==> src/rtl/mem_bus_arbiter_if.sv <==
// Signal bundle between the two requesters (C = CPU, D = DMA/debug), the arbiter and the shared bus slave.
// slave: the arbiter itself; master: the requesters and the bus slave that surround it.
interface mem_bus_arbiter_if;
    logic        c_req;
    logic [31:0] c_addr;
    logic [31:0] c_wdata;
    logic [3:0]  c_byteen;
    logic        c_done;
    logic        c_err;
    logic [31:0] c_rdata;

    logic        d_req;
    logic [31:0] d_addr;
    logic [31:0] d_wdata;
    logic [3:0]  d_byteen;
    logic        d_done;
    logic        d_err;
    logic [31:0] d_rdata;

    logic        m_valid;
    logic [31:0] m_addr;
    logic [31:0] m_wdata;
    logic [3:0]  m_byteen;
    logic        m_ready;
    logic [31:0] m_rdata;

    logic        owner;
    logic        busy;

    modport slave (
        input  c_req, c_addr, c_wdata, c_byteen,
        output c_done, c_err, c_rdata,
        input  d_req, d_addr, d_wdata, d_byteen,
        output d_done, d_err, d_rdata,
        output m_valid, m_addr, m_wdata, m_byteen,
        input  m_ready, m_rdata,
        output owner, busy
    );

    modport master (
        output c_req, c_addr, c_wdata, c_byteen,
        input  c_done, c_err, c_rdata,
        output d_req, d_addr, d_wdata, d_byteen,
        input  d_done, d_err, d_rdata,
        input  m_valid, m_addr, m_wdata, m_byteen,
        output m_ready, m_rdata,
        input  owner, busy
    );
endinterface

==> src/rtl/mem_bus_arbiter.sv <==
// Two-master arbiter for the shared data-memory bus: latches one request, drives the bus until
// the slave acknowledges or a timeout fires, then returns a one-cycle completion to the winner.
module mem_bus_arbiter #(
    parameter int STARVE_LIMIT = 4,
    parameter int TIMEOUT      = 15
) (
    input  logic               clk,
    input  logic               reset,
    mem_bus_arbiter_if.slave   bus
);

    localparam int SW = $clog2(STARVE_LIMIT + 1);
    localparam int WW = $clog2(TIMEOUT + 1);

    typedef enum logic [1:0] {
        IDLE,
        BUSY,
        RESP
    } state_t;

    state_t      r_state;
    logic [SW-1:0] r_starve_cnt;
    logic [WW-1:0] r_wait_cnt;
    logic        r_owner;
    logic        r_busy;
    logic        r_m_valid;
    logic [31:0] r_m_addr;
    logic [31:0] r_m_wdata;
    logic [3:0]  r_m_byteen;
    logic        r_c_done;
    logic        r_c_err;
    logic [31:0] r_c_rdata;
    logic        r_d_done;
    logic        r_d_err;
    logic [31:0] r_d_rdata;

    logic        w_any_req;
    logic        w_grant_d;
    logic        w_starved;
    logic [SW-1:0] w_starve_next;
    logic        w_timeout;
    logic        w_finish;
    logic [31:0] w_rsp_data;

    assign w_any_req = bus.c_req | bus.d_req;
    assign w_starved = (r_starve_cnt == SW'(STARVE_LIMIT));
    assign w_grant_d = bus.d_req & (~bus.c_req | w_starved);

    // Only C wins while D waits advance the counter; any other grant resets it.
    always_comb begin
        w_starve_next = '0;
        if (!w_grant_d && bus.d_req) begin
            w_starve_next = w_starved ? r_starve_cnt : r_starve_cnt + SW'(1);
        end
    end

    assign w_timeout  = (r_wait_cnt == WW'(TIMEOUT));
    assign w_finish   = bus.m_ready | w_timeout;
    assign w_rsp_data = bus.m_ready ? bus.m_rdata : '0;

    always_ff @(posedge clk or negedge reset) begin
        if (!reset) begin
            r_state      <= IDLE;
            r_starve_cnt <= '0;
            r_wait_cnt   <= '0;
            r_owner      <= 1'b0;
            r_busy       <= 1'b0;
            r_m_valid    <= 1'b0;
            r_m_addr     <= '0;
            r_m_wdata    <= '0;
            r_m_byteen   <= '0;
            r_c_done     <= 1'b0;
            r_c_err      <= 1'b0;
            r_c_rdata    <= '0;
            r_d_done     <= 1'b0;
            r_d_err      <= 1'b0;
            r_d_rdata    <= '0;
        end else begin
            case (r_state)
                IDLE: begin
                    if (w_any_req) begin
                        r_state      <= BUSY;
                        r_owner      <= w_grant_d;
                        r_starve_cnt <= w_starve_next;
                        r_m_addr     <= w_grant_d ? bus.d_addr   : bus.c_addr;
                        r_m_wdata    <= w_grant_d ? bus.d_wdata  : bus.c_wdata;
                        r_m_byteen   <= w_grant_d ? bus.d_byteen : bus.c_byteen;
                        r_m_valid    <= 1'b1;
                        r_busy       <= 1'b1;
                        r_wait_cnt   <= WW'(1);
                    end
                end
                BUSY: begin
                    // wait_cnt holds the index of the BUSY cycle being closed by this edge.
                    if (w_finish) begin
                        r_state    <= RESP;
                        r_m_valid  <= 1'b0;
                        r_wait_cnt <= '0;
                        if (r_owner) begin
                            r_d_done  <= 1'b1;
                            r_d_err   <= ~bus.m_ready;
                            r_d_rdata <= w_rsp_data;
                        end else begin
                            r_c_done  <= 1'b1;
                            r_c_err   <= ~bus.m_ready;
                            r_c_rdata <= w_rsp_data;
                        end
                    end else begin
                        r_wait_cnt <= r_wait_cnt + WW'(1);
                    end
                end
                RESP: begin
                    r_state   <= IDLE;
                    r_busy    <= 1'b0;
                    r_c_done  <= 1'b0;
                    r_c_err   <= 1'b0;
                    r_c_rdata <= '0;
                    r_d_done  <= 1'b0;
                    r_d_err   <= 1'b0;
                    r_d_rdata <= '0;
                end
                default: begin
                    r_state <= IDLE;
                end
            endcase
        end
    end

    assign bus.m_valid  = r_m_valid;
    assign bus.m_addr   = r_m_addr;
    assign bus.m_wdata  = r_m_wdata;
    assign bus.m_byteen = r_m_byteen;
    assign bus.c_done   = r_c_done;
    assign bus.c_err    = r_c_err;
    assign bus.c_rdata  = r_c_rdata;
    assign bus.d_done   = r_d_done;
    assign bus.d_err    = r_d_err;
    assign bus.d_rdata  = r_d_rdata;
    assign bus.owner    = r_owner;
    assign bus.busy     = r_busy;

endmodule

==> src/flat_wrapper.sv <==
// flat-port wrapper written by rule: the top's interface ports become plain ports
module mem_bus_arbiter_flat 
#(
    parameter int STARVE_LIMIT = 4,
    parameter int TIMEOUT      = 15
)
  (clk, reset, bus_c_req, bus_c_addr, bus_c_wdata, bus_c_byteen, bus_c_done, bus_c_err, bus_c_rdata, bus_d_req, bus_d_addr, bus_d_wdata, bus_d_byteen, bus_d_done, bus_d_err, bus_d_rdata, bus_m_valid, bus_m_addr, bus_m_wdata, bus_m_byteen, bus_m_ready, bus_m_rdata, bus_owner, bus_busy);
  mem_bus_arbiter_if bus_i ();
  input  logic clk;
  input  logic reset;
  input wire logic [$bits(bus_i.c_req)-1:0] bus_c_req;
  input wire logic [$bits(bus_i.c_addr)-1:0] bus_c_addr;
  input wire logic [$bits(bus_i.c_wdata)-1:0] bus_c_wdata;
  input wire logic [$bits(bus_i.c_byteen)-1:0] bus_c_byteen;
  output wire logic [$bits(bus_i.c_done)-1:0] bus_c_done;
  output wire logic [$bits(bus_i.c_err)-1:0] bus_c_err;
  output wire logic [$bits(bus_i.c_rdata)-1:0] bus_c_rdata;
  input wire logic [$bits(bus_i.d_req)-1:0] bus_d_req;
  input wire logic [$bits(bus_i.d_addr)-1:0] bus_d_addr;
  input wire logic [$bits(bus_i.d_wdata)-1:0] bus_d_wdata;
  input wire logic [$bits(bus_i.d_byteen)-1:0] bus_d_byteen;
  output wire logic [$bits(bus_i.d_done)-1:0] bus_d_done;
  output wire logic [$bits(bus_i.d_err)-1:0] bus_d_err;
  output wire logic [$bits(bus_i.d_rdata)-1:0] bus_d_rdata;
  output wire logic [$bits(bus_i.m_valid)-1:0] bus_m_valid;
  output wire logic [$bits(bus_i.m_addr)-1:0] bus_m_addr;
  output wire logic [$bits(bus_i.m_wdata)-1:0] bus_m_wdata;
  output wire logic [$bits(bus_i.m_byteen)-1:0] bus_m_byteen;
  input wire logic [$bits(bus_i.m_ready)-1:0] bus_m_ready;
  input wire logic [$bits(bus_i.m_rdata)-1:0] bus_m_rdata;
  output wire logic [$bits(bus_i.owner)-1:0] bus_owner;
  output wire logic [$bits(bus_i.busy)-1:0] bus_busy;
  assign bus_i.c_req = bus_c_req;
  assign bus_i.c_addr = bus_c_addr;
  assign bus_i.c_wdata = bus_c_wdata;
  assign bus_i.c_byteen = bus_c_byteen;
  assign bus_c_done = bus_i.c_done;
  assign bus_c_err = bus_i.c_err;
  assign bus_c_rdata = bus_i.c_rdata;
  assign bus_i.d_req = bus_d_req;
  assign bus_i.d_addr = bus_d_addr;
  assign bus_i.d_wdata = bus_d_wdata;
  assign bus_i.d_byteen = bus_d_byteen;
  assign bus_d_done = bus_i.d_done;
  assign bus_d_err = bus_i.d_err;
  assign bus_d_rdata = bus_i.d_rdata;
  assign bus_m_valid = bus_i.m_valid;
  assign bus_m_addr = bus_i.m_addr;
  assign bus_m_wdata = bus_i.m_wdata;
  assign bus_m_byteen = bus_i.m_byteen;
  assign bus_i.m_ready = bus_m_ready;
  assign bus_i.m_rdata = bus_m_rdata;
  assign bus_owner = bus_i.owner;
  assign bus_busy = bus_i.busy;
  mem_bus_arbiter #(.STARVE_LIMIT(STARVE_LIMIT), .TIMEOUT(TIMEOUT)) u_core (.clk(clk), .reset(reset), .bus(bus_i));
endmodule
==> config.mk <==
export PLATFORM = ihp-sg13g2
export DESIGN_NAME = mem_bus_arbiter_flat
export DESIGN_NICKNAME = d
export VERILOG_FILES = /design/src/rtl/mem_bus_arbiter_if.sv /design/src/rtl/mem_bus_arbiter.sv /design/src/flat_wrapper.sv
export SDC_FILE = /design/constraint.sdc
export NUM_CORES = 1
export LEC_CHECK = 0
export BUFFER_PORTS_ARGS = -buffer_cell sg13g2_buf_2
export CAP_MARGIN = 15
export CORE_MARGIN = 18
export CORE_UTILIZATION = 54
export CTS_CLUSTER_DIAMETER = 150
export DETAILED_ROUTE_END_ITERATION = 8
export GPL_ROUTABILITY_DRIVEN = 0
export GPL_TIMING_DRIVEN = 0
export PLACE_DENSITY = 0.95
export SYNTH_ARGS = -nofsm -noshare
export SYNTH_HDL_FRONTEND = slang
export SYNTH_SLANG_ARGS = --single-unit
==> constraint.sdc <==
create_clock -name clk -period 3.05 [get_ports clk]
set_clock_uncertainty 0.15 [all_clocks]
set_input_delay 0.1525 -clock clk [delete_from_list [all_inputs] [get_ports clk]]
set_output_delay 0.1525 -clock clk [all_outputs]
set_load 0.03 [all_outputs]
## After elaboration in Yosys (flattened, before gate mapping)

Cells that the tools add are included.
W data, S select, Z words.

- Memories: 0
- Word-level logic and storage cells: 80
- Input port bits: 173
- Flip-flop bits (word level): 148
- Bits in latches: 0
- Memory bits (writable): 0
- Bits in read-only memories: 0

- Reductions and logical operators: 14
- Multiplexer cells: 34
- Add/subtract/negate cells: 2
- Equal/unequal tests: 9
- Bitwise operators: 6
- Order comparisons: 0
- Shift operators: 0
- Divide/modulo/power cells: 0
- $mul: 0

Operators by type and width:

| kind | number |
|---|---|
| $mux W32 | 7 |
| $pmux W32 S2 | 2 |
| $mux W4 | 3 |
| $pmux W1 S2 | 6 |
| $reduce_and A3 Y1 | 4 |
| $mux W1 | 10 |
| $pmux W4 S2 | 1 |
| $reduce_and A2 Y1 | 4 |
| $mux W3 | 2 |
| $ne A2 B1 Y1 const B | 3 |
| $reduce_bool A2 Y1 | 3 |
| $add A4 B1 Y4 const B | 1 |
| $eq A4 B4 Y1 const B | 1 |
| $mux W2 | 2 |
| $ne A2 B2 Y1 const B | 2 |
| $pmux W2 S2 | 1 |
| $add A3 B1 Y3 const B | 1 |
| $eq A3 B3 Y1 const B | 1 |
| $or A1 B1 Y1 | 3 |
| $eq A2 B1 Y1 const B | 1 |
| $eq A2 B2 Y1 const B | 1 |
| $logic_not A2 Y1 | 1 |
| $not A1 Y1 | 2 |
| $and A1 B1 Y1 | 1 |
| other kinds (2) | 2 |

## Longest topological paths before layout

Gate-level depths: netlist of run 1.

- Word-level depth: 7
- Depth in mapped cells: 8
- Depth with buffers taken out: 4

## Least setup slack after synthesis of run 1

OpenSTA, ideal clock, no wires.

- Kind: flip-flop to flip-flop
- Start point: register u_core.r_owner (netlist: u_core.bus.owner)
- End point: register u_core.r_d_rdata[16] (netlist: u_core.bus.d_rdata[16])
- Buffers on the path: 3
- Clock period less this slack: 1140 ps
- Setup time: 124 ps
- Arrival: 866 ps
- Cell stages (with the launch flop): 8
- Slack: 1910 ps
- Data required time: 2776 ps
- Cells stage by stage: dfrbpq_1 > nand3b_1 > buf_2 > a21o_1 > buf_4 > buf_8 > a21oi_1 > nor2_1

- Word-level cells in the longest chain between the ends: 2

Ends and longest elaborated chain:

| element | line | RTL |
|---|---|---|
| start, declared | mem_bus_arbiter.sv:24 | `logic r_owner;` |
| start signal, assigned | mem_bus_arbiter.sv:83 | `r_owner <= w_grant_d;` |
| $ne A2 B1 Y1 (no source line) | - |  |
| $reduce_and A3 Y1 (no source line) | - |  |
| end signal, assigned | mem_bus_arbiter.sv:102 | `r_d_rdata <= w_rsp_data;` |
| end, declared | mem_bus_arbiter.sv:35 | `logic [31:0] r_d_rdata;` |

No other way between the ends.
A chain may end at the register's enable or synchronous reset.

## Worst setup path after layout of run 1

- Start point: input port bus_d_req
- End point: register u_core.r_m_wdata[0] (netlist: u_core.bus.m_wdata[0])

- Word-level cells in the longest chain between the ends: 2

Ends and longest elaborated chain:

| element | line | RTL |
|---|---|---|
| start, declared | flat_wrapper.sv:18 | `input wire logic [$bits(bus_i.d_req)-1:0] bus_d_req;` |
| $and A1 B1 Y1 / $or A1 B1 Y1 (equally long branches) | mem_bus_arbiter.sv:47, mem_bus_arbiter.sv:45 |  |
| $mux W32 / $reduce_and A2 Y1 (equally long branches) | - |  |
| end signal, assigned | mem_bus_arbiter.sv:86 | `r_m_wdata <= w_grant_d ? bus.d_wdata : bus.c_wdata;` |
| end, declared | mem_bus_arbiter.sv:28 | `logic [31:0] r_m_wdata;` |

Several ways; a longest one is shown, not always the timed one.

==> flow_summary.yaml, run 1 <==
grt:
  antenna_found_initial: 0
  track_usage_pct: 19.7
  grt_max_degree: 17
  grt_pass1_vias: 9299
  grt_pass1_wl_um: 78500
  grt_use_metal3_pct: 28.4
  grt_util_metal4_pct: 4.67
  overflow: 0
  busiest_layer: "Metal2"
  metal2_usage_pct: 48.2
logic_synthesis:
  synth_warnings: 1
  syn_nets: 956
  synthTopCellsByArea: "dfrbpq_1, a21oi_1, nand2_1"
  synth_cells: 783
  ys_seq_elements: 148
  syn_area_um2: 13000
  synth_flop_cell: "dfrbpq_1"
  syn_area_per_cell_um2: 16.6
  synth_common_cells: "dfrbpq_1, a21oi_1, nand2_1"
  synth_cell_types: 27
  yosysSeqAreaShare_pct: 55.7
  synth_top_area_share_pct: 55.7
  yosysTopAreaCell: "dfrbpq_1"
  synth.most_common_cell: "dfrbpq_1"
clock_network:
  cts_resized: 0
  cts_buffers: 49
  insertion_delay_ps: 380
  h-tree-depth: 5
  cts_root_buf: "buf_8"
  cts_tree: "done"
  clock_path_buffers: 3
  clock_sinks: 148
  path_clk_slew_ps: 30
critical_path:
  worst-path-stages: 12
  cp.arrival_ps: 2650
  cp_slowest_cell: "dlygate4sd3_1"
  crit_required_ps: 3140
  cpLargestDelayFamily: "buffers and inverters"
  critPathCaptureType: "flip-flop"
  start_kind: "primary input"
  worstPathCellList: "dlygate4sd3_1, buf_2, nor2_1, or3_1, buf_8, buf_1, buf_8, buf_1, buf_2, buf_1, a22oi_1, dlygate4sd3_1"
  cpMostUsedCell: "buf_1"
  worst_r2r_startpoint: "u_core.r_state[1]"
  critPathMaxFanout: 8
  critPathKind: "primary input to flip-flop"
  worst-path-buf-inv: 9
  r2r_cells: 10
  r2r_slack_ps: 670
  r2r_end: "u_core.bus.m_wdata[0]"
  critPathMaxStageDelay_ps: 430
final_layout:
  area_growth_pct: 60.1
  diodes: 0
  drive_gt1_share_pct: 29.7
  fin_util_pct: 89.2
  fin_cells: 1411
  final_nets: 1574
  stdcell_area_um2: 20800
  num-fill-cells: 549
floorplanning:
  die-height_um: 191
  die_w_um: 191
  taps: 0
  die-area_um2: 36600
  io_pins: 312
  initial_utilization_pct: 55.7
  core_area_um2: 23400
  rows: 40
power:
  fin_total_pwr_w: 0.0107
  p_leak_nw: 429
  power_density_nw_per_um2: 513
  ir_drop_v: 0.00943
sta:
  final.min_clock_period_ps: 2560
  fin_crit_sh_pct: 83.9
  drv_fanout: 1
  tightest_slew_ps: 319
  fin_tns_setup_ps: 0
  slew-limit-headroom_pct: 87.3
  finalHoldViolCount: 0
  rsz0062_at_grt: "false"
  setup_violations: 0
  fmax_mhz: 391
  drv_slew: 0
status:
  violations: "fanout limit"
  status: "finished, violations left"
place:
  hpwl_um: 30700
  dp_cells: 1176
  dpl-instance-area_um2: 16400
  portBuffers: 310
routing:
  dr.pass1.iters: 5
  drt-metal2-wl_um: 23900
  num_vias: 9636
  drt_iter0_drc: 1282
  ant_nets: 0
  vias_per_cell: 6.83
  wl_metal4_um: 8050
  detail_route.wl_per_cell_um: 39.4
  drt-total-wl_um: 55500
  route.detailed.drc: 0
  wl_metal3_um: 23100
min_path:
  hold_start: "u_core.bus.c_rdata[8]"
  hold_path.class: "flip-flop to flip-flop"
  worstHoldEndpoint: "u_core.bus.c_rdata[8]"
  worstHoldPathCells: 2
job:
  drv_cap: 0
## worst register-to-register path: stages, from the launching register on
cell and delay [ps]:
dfrbpq_1 190, buf_8 90, or3_1 90, buf_8 80, buf_1 270, buf_8 160
buf_1 240, buf_2 200, buf_1 210, a22oi_1 140, dlygate4sd3_1 430
## registers in the layout, indices dropped and copies added, names as in the netlist, 2 cells and up
register             count
u_core.bus.m_wdata      32
u_core.bus.c_rdata      32
u_core.r_wait_cnt        4
u_core.bus.m_byteen      4
u_core.bus.d_rdata      32
u_core.bus.m_addr       32
u_core.r_starve_cnt      3
u_core.r_state           2
## how the worst max path moves through the flow
stage,startpoint,to,slack (ps)
after CTS,bus_c_req,u_core.bus.m_wdata[16],810
after floorplan,u_core.bus.owner,u_core.bus.d_rdata[16],1910
after global routing,bus_d_req,u_core.bus.m_wdata[0],500
after global placement,reset,u_core.bus.c_rdata[6],700
after detailed placement,bus_c_req,u_core.bus.m_wdata[5],1230
final,bus_d_req,u_core.bus.m_wdata[0],490
## timing repair
item	4_1_cts	5_1_grt
endpoints found under the hold margin	135	0
hold buffers	174	0
setup buffers	0	0
## routing by layer
layer | share of wire (%) | vias to the layer above
Metal3 | 42 | 1071
Metal1 | - | 3984
Metal4 | 15 | 45
Metal5 | 0.71 | -
Metal2 | 43 | 4536
## layout make-up
class                           count  area (um2)  share of cell area [%]
Clock buffer                       49        1500                    7.22
Buffer                             69        1040                    4.97
Sequential cell                   148        7250                    34.8
Clock inverter                     12        65.3                   0.313
Multi-Input combinational cell    494        4340                    20.8
Inverter                           72         392                    1.88
Timing Repair Buffer              567        6260                    30.0
## report_power, final
group	internal, W	switching (W)	total (W)
Combinational	0.00182	0.00240	0.00421
Sequential	0.00375	0.000398	0.00414
Clock	0.00157	0.000775	0.00234
Total	0.00713	0.00357	0.0107
## through the flow
| stage | worst slack, ps | hold slack [ps] |
|---|---|---|
| 3_5_place_dp | 1230 | 133 |
| 4_1_cts | 807 | 140 |
| 6_report | 492 | 153 |
| 2_1_floorplan | 1910 | 99.5 |
| 3_3_place_gp | 696 | 122 |
| 5_1_grt | 504 | 165 |
## layout by cell type, fill, tap and decap left out, types with 2 or more instances in the layout
cell           Yosys  final
a22oi_1           71     71
dfrbpq_1         148    148
nand2_1          108    108
nand4_1            3      3
buf_8             24     57
buf_4              9      9
nor2_1            68     68
nor2_2             2      2
a21o_1             3      3
o21ai_1           42     42
a21oi_1          139    139
buf_1             13     96
buf_16             1     17
nand2b_1          31     31
nor2b_1            6      6
or2_1              3      3
nand3_1            3      3
or3_1              2      2
inv_1             72     84
nor3_1             4      4
buf_2             22    332
dlygate4sd3_1      0    174
and2_1             4      4
## kinds of logic after synthesis
| kind of cell | Yosys count | share of synthesized area (%) |
|---|---|---|
| AO/OA/AOI/OAI | 255 | 18.8 |
| buffers and inverters | 141 | 11.0 |
| flip-flops | 148 | 55.7 |
| AND/OR/NAND/NOR | 239 | 14.5 |
Power figures use the tool's default switching activity.
==> inputs of run 2 (changes only) <==
Settings changed: ABC_AREA set to 1, CORE_UTILIZATION 54 to 51, PLACE_DENSITY 0.95 to 0.92.
Clock period 3.05 ns to 2.4 ns, I/O delays scaled along.
==> run 2 against run 1 <==
  * The flow still finishes with violations (fanout limit)
  * Count of clock-buffer cells in the layout did not move
  * Non-clock buffer count fell by 17
  * Area after synthesis rose by 5.4%
  * Clock power is 26% higher
  * Total power rose by 30%
  * Worst hold slack worse by 68 ps
  * Flip-flop and latch count did not move
  * Combinational power rose by 27%
==> flow_summary.yaml, run 2 <==
sta:
  fmax_mhz: 458
  drv_fanout: 1
  final.min_clock_period_ps: 2180
  fin_crit_sh_pct: 91.0
  tightest_slew_ps: 282
  slew-limit-headroom_pct: 88.7
  drv_slew: 0
  fin_tns_setup_ps: 0
  rsz0062_at_grt: "false"
  setup_violations: 0
  finalHoldViolCount: 0
grt:
  grt_max_degree: 17
  grt_pass1_vias: 9277
  grt_pass1_wl_um: 74200
  overflow: 0
  antenna_found_initial: 0
  track_usage_pct: 16.7
clock_network:
  cts_root_buf: "buf_8"
  cts_buffers: 49
  h-tree-depth: 5
  clock_path_buffers: 3
  path_clk_slew_ps: 30
  post-cts-setup-buffers: 0
  cts_resized: 0
  clock_sinks: 148
  insertion_delay_ps: 370
  cts_tree: "done"
logic_synthesis:
  yosysTopAreaCell: "dfrbpq_1"
  synth_common_cells: "nand2_1, inv_1, dfrbpq_1"
  synth_cell_types: 19
  synth_warnings: 1
  synth_top_area_share_pct: 52.9
  ys_seq_elements: 148
  synth_flop_cell: "dfrbpq_1"
  yosysSeqAreaShare_pct: 52.9
  synth_cells: 980
  syn_area_um2: 13700
  synthTopCellsByArea: "dfrbpq_1, nand2_1, nand3_1"
  syn_area_per_cell_um2: 14.0
  synth.most_common_cell: "nand2_1"
  syn_nets: 1153
power:
  p_leak_nw: 570
  ir_drop_v: 0.00771
  power_density_nw_per_um2: 645
place:
  dp_cells: 1372
  portBuffers: 310
  hpwl_um: 30100
critical_path:
  r2r_slack_ps: 220
  worstSetupEndpoint: "u_core.bus.m_wdata[19]"
  r2r_end: "u_core.bus.m_wdata[19]"
  r2r_cells: 14
  cp.arrival_ps: 2270
  start_kind: "flip-flop"
  critPathMaxFanout: 8
  worst_r2r_startpoint: "u_core.r_starve_cnt[0]"
  crit_required_ps: 2490
  critPathKind: "flip-flop to flip-flop"
  crit_start: "u_core.r_starve_cnt[0]"
  critPathCaptureType: "flip-flop"
routing:
  vias_per_cell: 6.12
  route.detailed.drc: 0
  detail_route.wl_per_cell_um: 32.0
  drt_iter0_drc: 941
  ant_nets: 0
  dr.pass1.iters: 8
  num_vias: 9813
  drt-total-wl_um: 51300
job:
  drv_cap: 0
final_layout:
  fin_cells: 1604
  diodes: 0
  layout_common_cells: "buf_2, inv_1, nand2_1"
  layout_commonest_cell: "buf_2"
  final_nets: 1767
  area_growth_pct: 56.7
  drive_gt1_share_pct: 25.4
floorplanning:
  taps: 0
  initial_utilization_pct: 51.5
  die-area_um2: 40000
  die-height_um: 200
  core_area_um2: 26600
  io_pins: 312
  rows: 43
  die_w_um: 200
status:
  violations: "fanout limit"
  status: "finished, violations left"
min_path:
  hold_path.class: "primary input to flip-flop"
## run 2: changes by cell type after synthesis, moves of 8 or more
cell      previous run  this run
nor2b_1              6        34
buf_2               22        14
nor2_1              68        77
nand2b_1            31         0
o21ai_1             42         8
buf_8               24        10
inv_1               72       214
nand2_1            108       215
a22oi_1             71         0
a21oi_1            139        71
nand3_1              3       141
## run 2: critical path, stage by stage (launching register included)
cell,delay [ps]
dfrbpq_1,210
nor2_1,60
nand2_1,40
nand2_1,80
buf_8,100
nand2_1,40
buf_4,130
buf_8,90
buf_1,180
buf_4,160
buf_1,190
nand2_1,100
nand3_1,60
dlygate4sd3_1,380
nand2_1,80
## run 2: cells by family (layout without fill, tap and decap cells)
logic type / Yosys count / count (layout) / synth area share (%)
flops: 148 / 148 / 52.9
xor+xnor: 1 / 1 / 0.106
buf+inv: 271 / 895 / 13.7
compound gates: 79 / 79 / 5.23
simple gates: 481 / 481 / 28.1
## run 2: repair_timing
| action | CTS | global route |
|---|---|---|
| hold buffers | 171 | 0 |
| hold endpoints to repair | 141 | 0 |
| endpoints found under the setup margin | 0 | 0 |
## run 2: stage by stage
step	setup slack (ps)	instance area, um2	util, %	hold slack [ps]	power, W
after floorplan	1300	13700	-	67.0	0.00818
after global placement	65.9	16500	62.1	125	0.00971
after detailed placement	723	17100	64.4	124	0.0100
after CTS	324	21500	80.7	64.9	0.0134
after global routing	82.2	21500	80.7	80.9	0.0144
final	217	21500	80.7	85.4	0.0139
## run 2: where the power goes
group / total (W) / internal (W) / switching [W]
logic: 0.00533 / 0.00205 / 0.00327
registers: 0.00558 / 0.00509 / 0.000495
clock network: 0.00295 / 0.00199 / 0.000963
total: 0.0139 / 0.00913 / 0.00473
## run 2: worst min-delay path by stage
stage                                start                      to  slack (ps)  cells past startpoint
floorplan                            reset         u_core.bus.busy          70                      0
global placement    u_core.bus.c_rdata[16]  u_core.bus.c_rdata[16]         120                      2
detailed placement         u_core.bus.busy         u_core.bus.busy         120                      2
CTS                              bus_d_req        u_core.bus.owner          60                      5
global route                     bus_d_req        u_core.bus.owner          80                      5
finish                           bus_d_req        u_core.bus.owner          90                      5
## run 2: layer usage
layer	vias up	share of wire, %	global-route usage (%)	wire length [um]
Metal5	-	0.17	0	86
Metal4	12	16	4.30	8080
Metal3	921	34	20.0	17600
Metal2	4569	50	46.0	25500
Metal1	4311	-	-	-
## run 2: area by class of cell
| type | instances | area (um2) |
|---|---|---|
| Multi-Input combinational cell | 561 | 4590 |
| Timing Repair Buffer | 563 | 6200 |
| Inverter | 215 | 1180 |
| Sequential cell | 148 | 7250 |
| Buffer | 56 | 697 |
| Clock inverter | 12 | 65.3 |
| Fill cell | 864 | 5120 |
| Clock buffer | 49 | 1500 |
==> inputs of run 3 (changes only) <==
Settings changed: PLACE_DENSITY 0.92 to 0.83.
==> run 3 against run 2 <==
  * The flow still finishes with violations (fanout limit)
  * Sequential power decreased by 0.9%
  * Clock power shrank 1%
  * Sequential share of layout area is essentially flat
  * Cell count about the same
  * Utilization is essentially flat
  * Count of clock-buffer cells in the layout stayed put
  * Combinational power decreased by 2%
  * Routed wire length fell by 7.6%
  * First-iteration DRC count decreased by 14%
  * Total power fell by 1.5%
  * Global-route usage shrank 1.2 points
  * Critical path type unchanged
==> flow_summary.yaml, run 3 (synthesis results as in run 2) <==
critical_path:
  critPathCaptureType: "flip-flop"
  cp.arrival_ps: 2280
  crit_required_ps: 2500
  critPathMaxFanout: 8
  start_kind: "flip-flop"
  critPathKind: "flip-flop to flip-flop"
routing:
  route.detailed.drc: 0
  drt-total-wl_um: 47400
  vias_per_cell: 5.92
  dr.pass1.iters: 4
  drt-metal2-wl_um: 23900
  maxUsedRoutingLayer: "Metal5"
  wl_metal4_um: 5780
  drt_iter0_drc: 806
  num_vias: 9490
  wl_metal3_um: 17700
  detail_route.wl_per_cell_um: 29.6
  ant_nets: 0
power:
  ir_drop_v: 0.0144
  p_sw_share_pct: 33.1
  seq_power_share_pct: 40.5
  power.switching_w: 0.00452
  power_frac_clock_pct: 21.3
  power_density_nw_per_um2: 635
  combPwrFrac_pct: 38.2
  p_leak_nw: 558
  p_int_w: 0.00913
sta:
  fmax_mhz: 458
  drv_fanout: 1
  fin_crit_sh_pct: 91.0
  slew-limit-headroom_pct: 89.3
  final.min_clock_period_ps: 2180
  fin_tns_setup_ps: 0
  rsz0062_at_grt: "false"
  finalHoldViolCount: 0
  drv_slew: 0
  tightest_slew_ps: 268
  setup_violations: 0
final_layout:
  fin_util_pct: 80.8
  layout_common_cells: "buf_2, inv_1, nand2_1"
  final_nets: 1766
  diodes: 0
  drive_gt1_share_pct: 25.5
  area_growth_pct: 56.7
  layout_commonest_cell: "buf_2"
clock_network:
  cts_buffers: 49
  cts_resized: 0
  cts_root_buf: "buf_8"
  cts_tree: "done"
  insertion_delay_ps: 370
  clock_sinks: 148
  clock_path_buffers: 3
  h-tree-depth: 5
  path_clk_slew_ps: 30
floorplanning:
  initial_utilization_pct: 51.5
  taps: 0
  io_pins: 312
  die-height_um: 200
  core_area_um2: 26600
  rows: 43
  die-area_um2: 40000
  die_w_um: 200
status:
  violations: "fanout limit"
  status: "finished, violations left"
grt:
  overflow: 0
  grt_max_degree: 17
  antenna_found_initial: 0
  track_usage_pct: 15.5
  grt_pass1_vias: 9107
  grt_pass1_wl_um: 69200
min_path:
  hold_path.class: "primary input to flip-flop"
job:
  drv_cap: 0
place:
  hpwl_um: 29500
  portBuffers: 310
run 3: cell types whose count changed in the layout (fill, tap and decap cells not counted), sizes merged:
cell and delta:
buf -2, dlygate4sd3 +1
run 3: timing repair:
item,4_1_cts,5_1_grt
hold endpoints to repair,145,0
endpoints found under the setup margin,0,0
setup buffers,0,0
hold buffers,172,0
run 3: critical path: stages, from the launching register on:
cell           delay [ps]
dfrbpq_1              210
nor2_1                 50
nand2_1                50
nand2_1               100
buf_8                 120
nand2_1                40
buf_4                 120
buf_8                  80
buf_1                 180
buf_4                 170
buf_1                 170
nand2_1               110
nand3_1                70
dlygate4sd3_1         390
nand2_1                50
run 3: path summary, 6_finish.rpt:
| check | start | endpoint | slack (ps) | cells past startpoint |
|---|---|---|---|---|
| max | u_core.r_starve_cnt[1] | u_core.bus.m_wdata[19] | 220 | 14 |
| min | bus_d_req | u_core.bus.owner | 80 | 5 |
| max reg2reg | u_core.r_starve_cnt[1] | u_core.bus.m_wdata[19] | 220 | 14 |
| min reg2reg | u_core.bus.c_rdata[9] | u_core.bus.c_rdata[9] | 140 | 2 |
| max in group asynchronous | reset | u_core.bus.m_valid | 1040 | 6 |
| min in group asynchronous | reset | u_core.bus.d_rdata[15] | 330 | 3 |
run 3: area by class of cell:
| type | count | area [um2] |
|---|---|---|
| buffer | 56 | 697 |
| timing repair buffer | 562 | 6200 |
| sequential | 148 | 7250 |
| clock inverter | 12 | 65.3 |
| clock buffer | 49 | 1500 |
| fill | 906 | 5120 |
| multi-input combinational | 561 | 4590 |
| inverter | 215 | 1180 |
run 3: metal layers:
layer / up-vias / track usage, %
Metal1: 4320 / -
Metal2: 4455 / 41.5
Metal3: 707 / 20.2
Metal4: 8 / 3.17
Metal5: - / 0
run 3: power by group through the flow:
stage          logic [W]  clock network (W)  registers [W]
2_1_floorplan    0.00168                  0        0.00650
3_3_place_gp     0.00426                  0        0.00548
3_5_place_dp     0.00454                  0        0.00550
4_1_cts          0.00502            0.00288        0.00549
5_1_grt          0.00557            0.00302        0.00561
6_report         0.00521            0.00291        0.00553
run 3: stage by stage:
step	hold slack, ps	cells	total power (W)	area, um2	setup slack, ps
floorplan	67.0	980	0.00818	13700	1300
global placement	124	1290	0.00974	16500	64.1
detailed placement	127	1370	0.0100	17100	738
CTS	58.9	1603	0.0134	21500	384
global route	79.7	1603	0.0142	21500	103
finish	76.9	1603	0.0137	21500	216
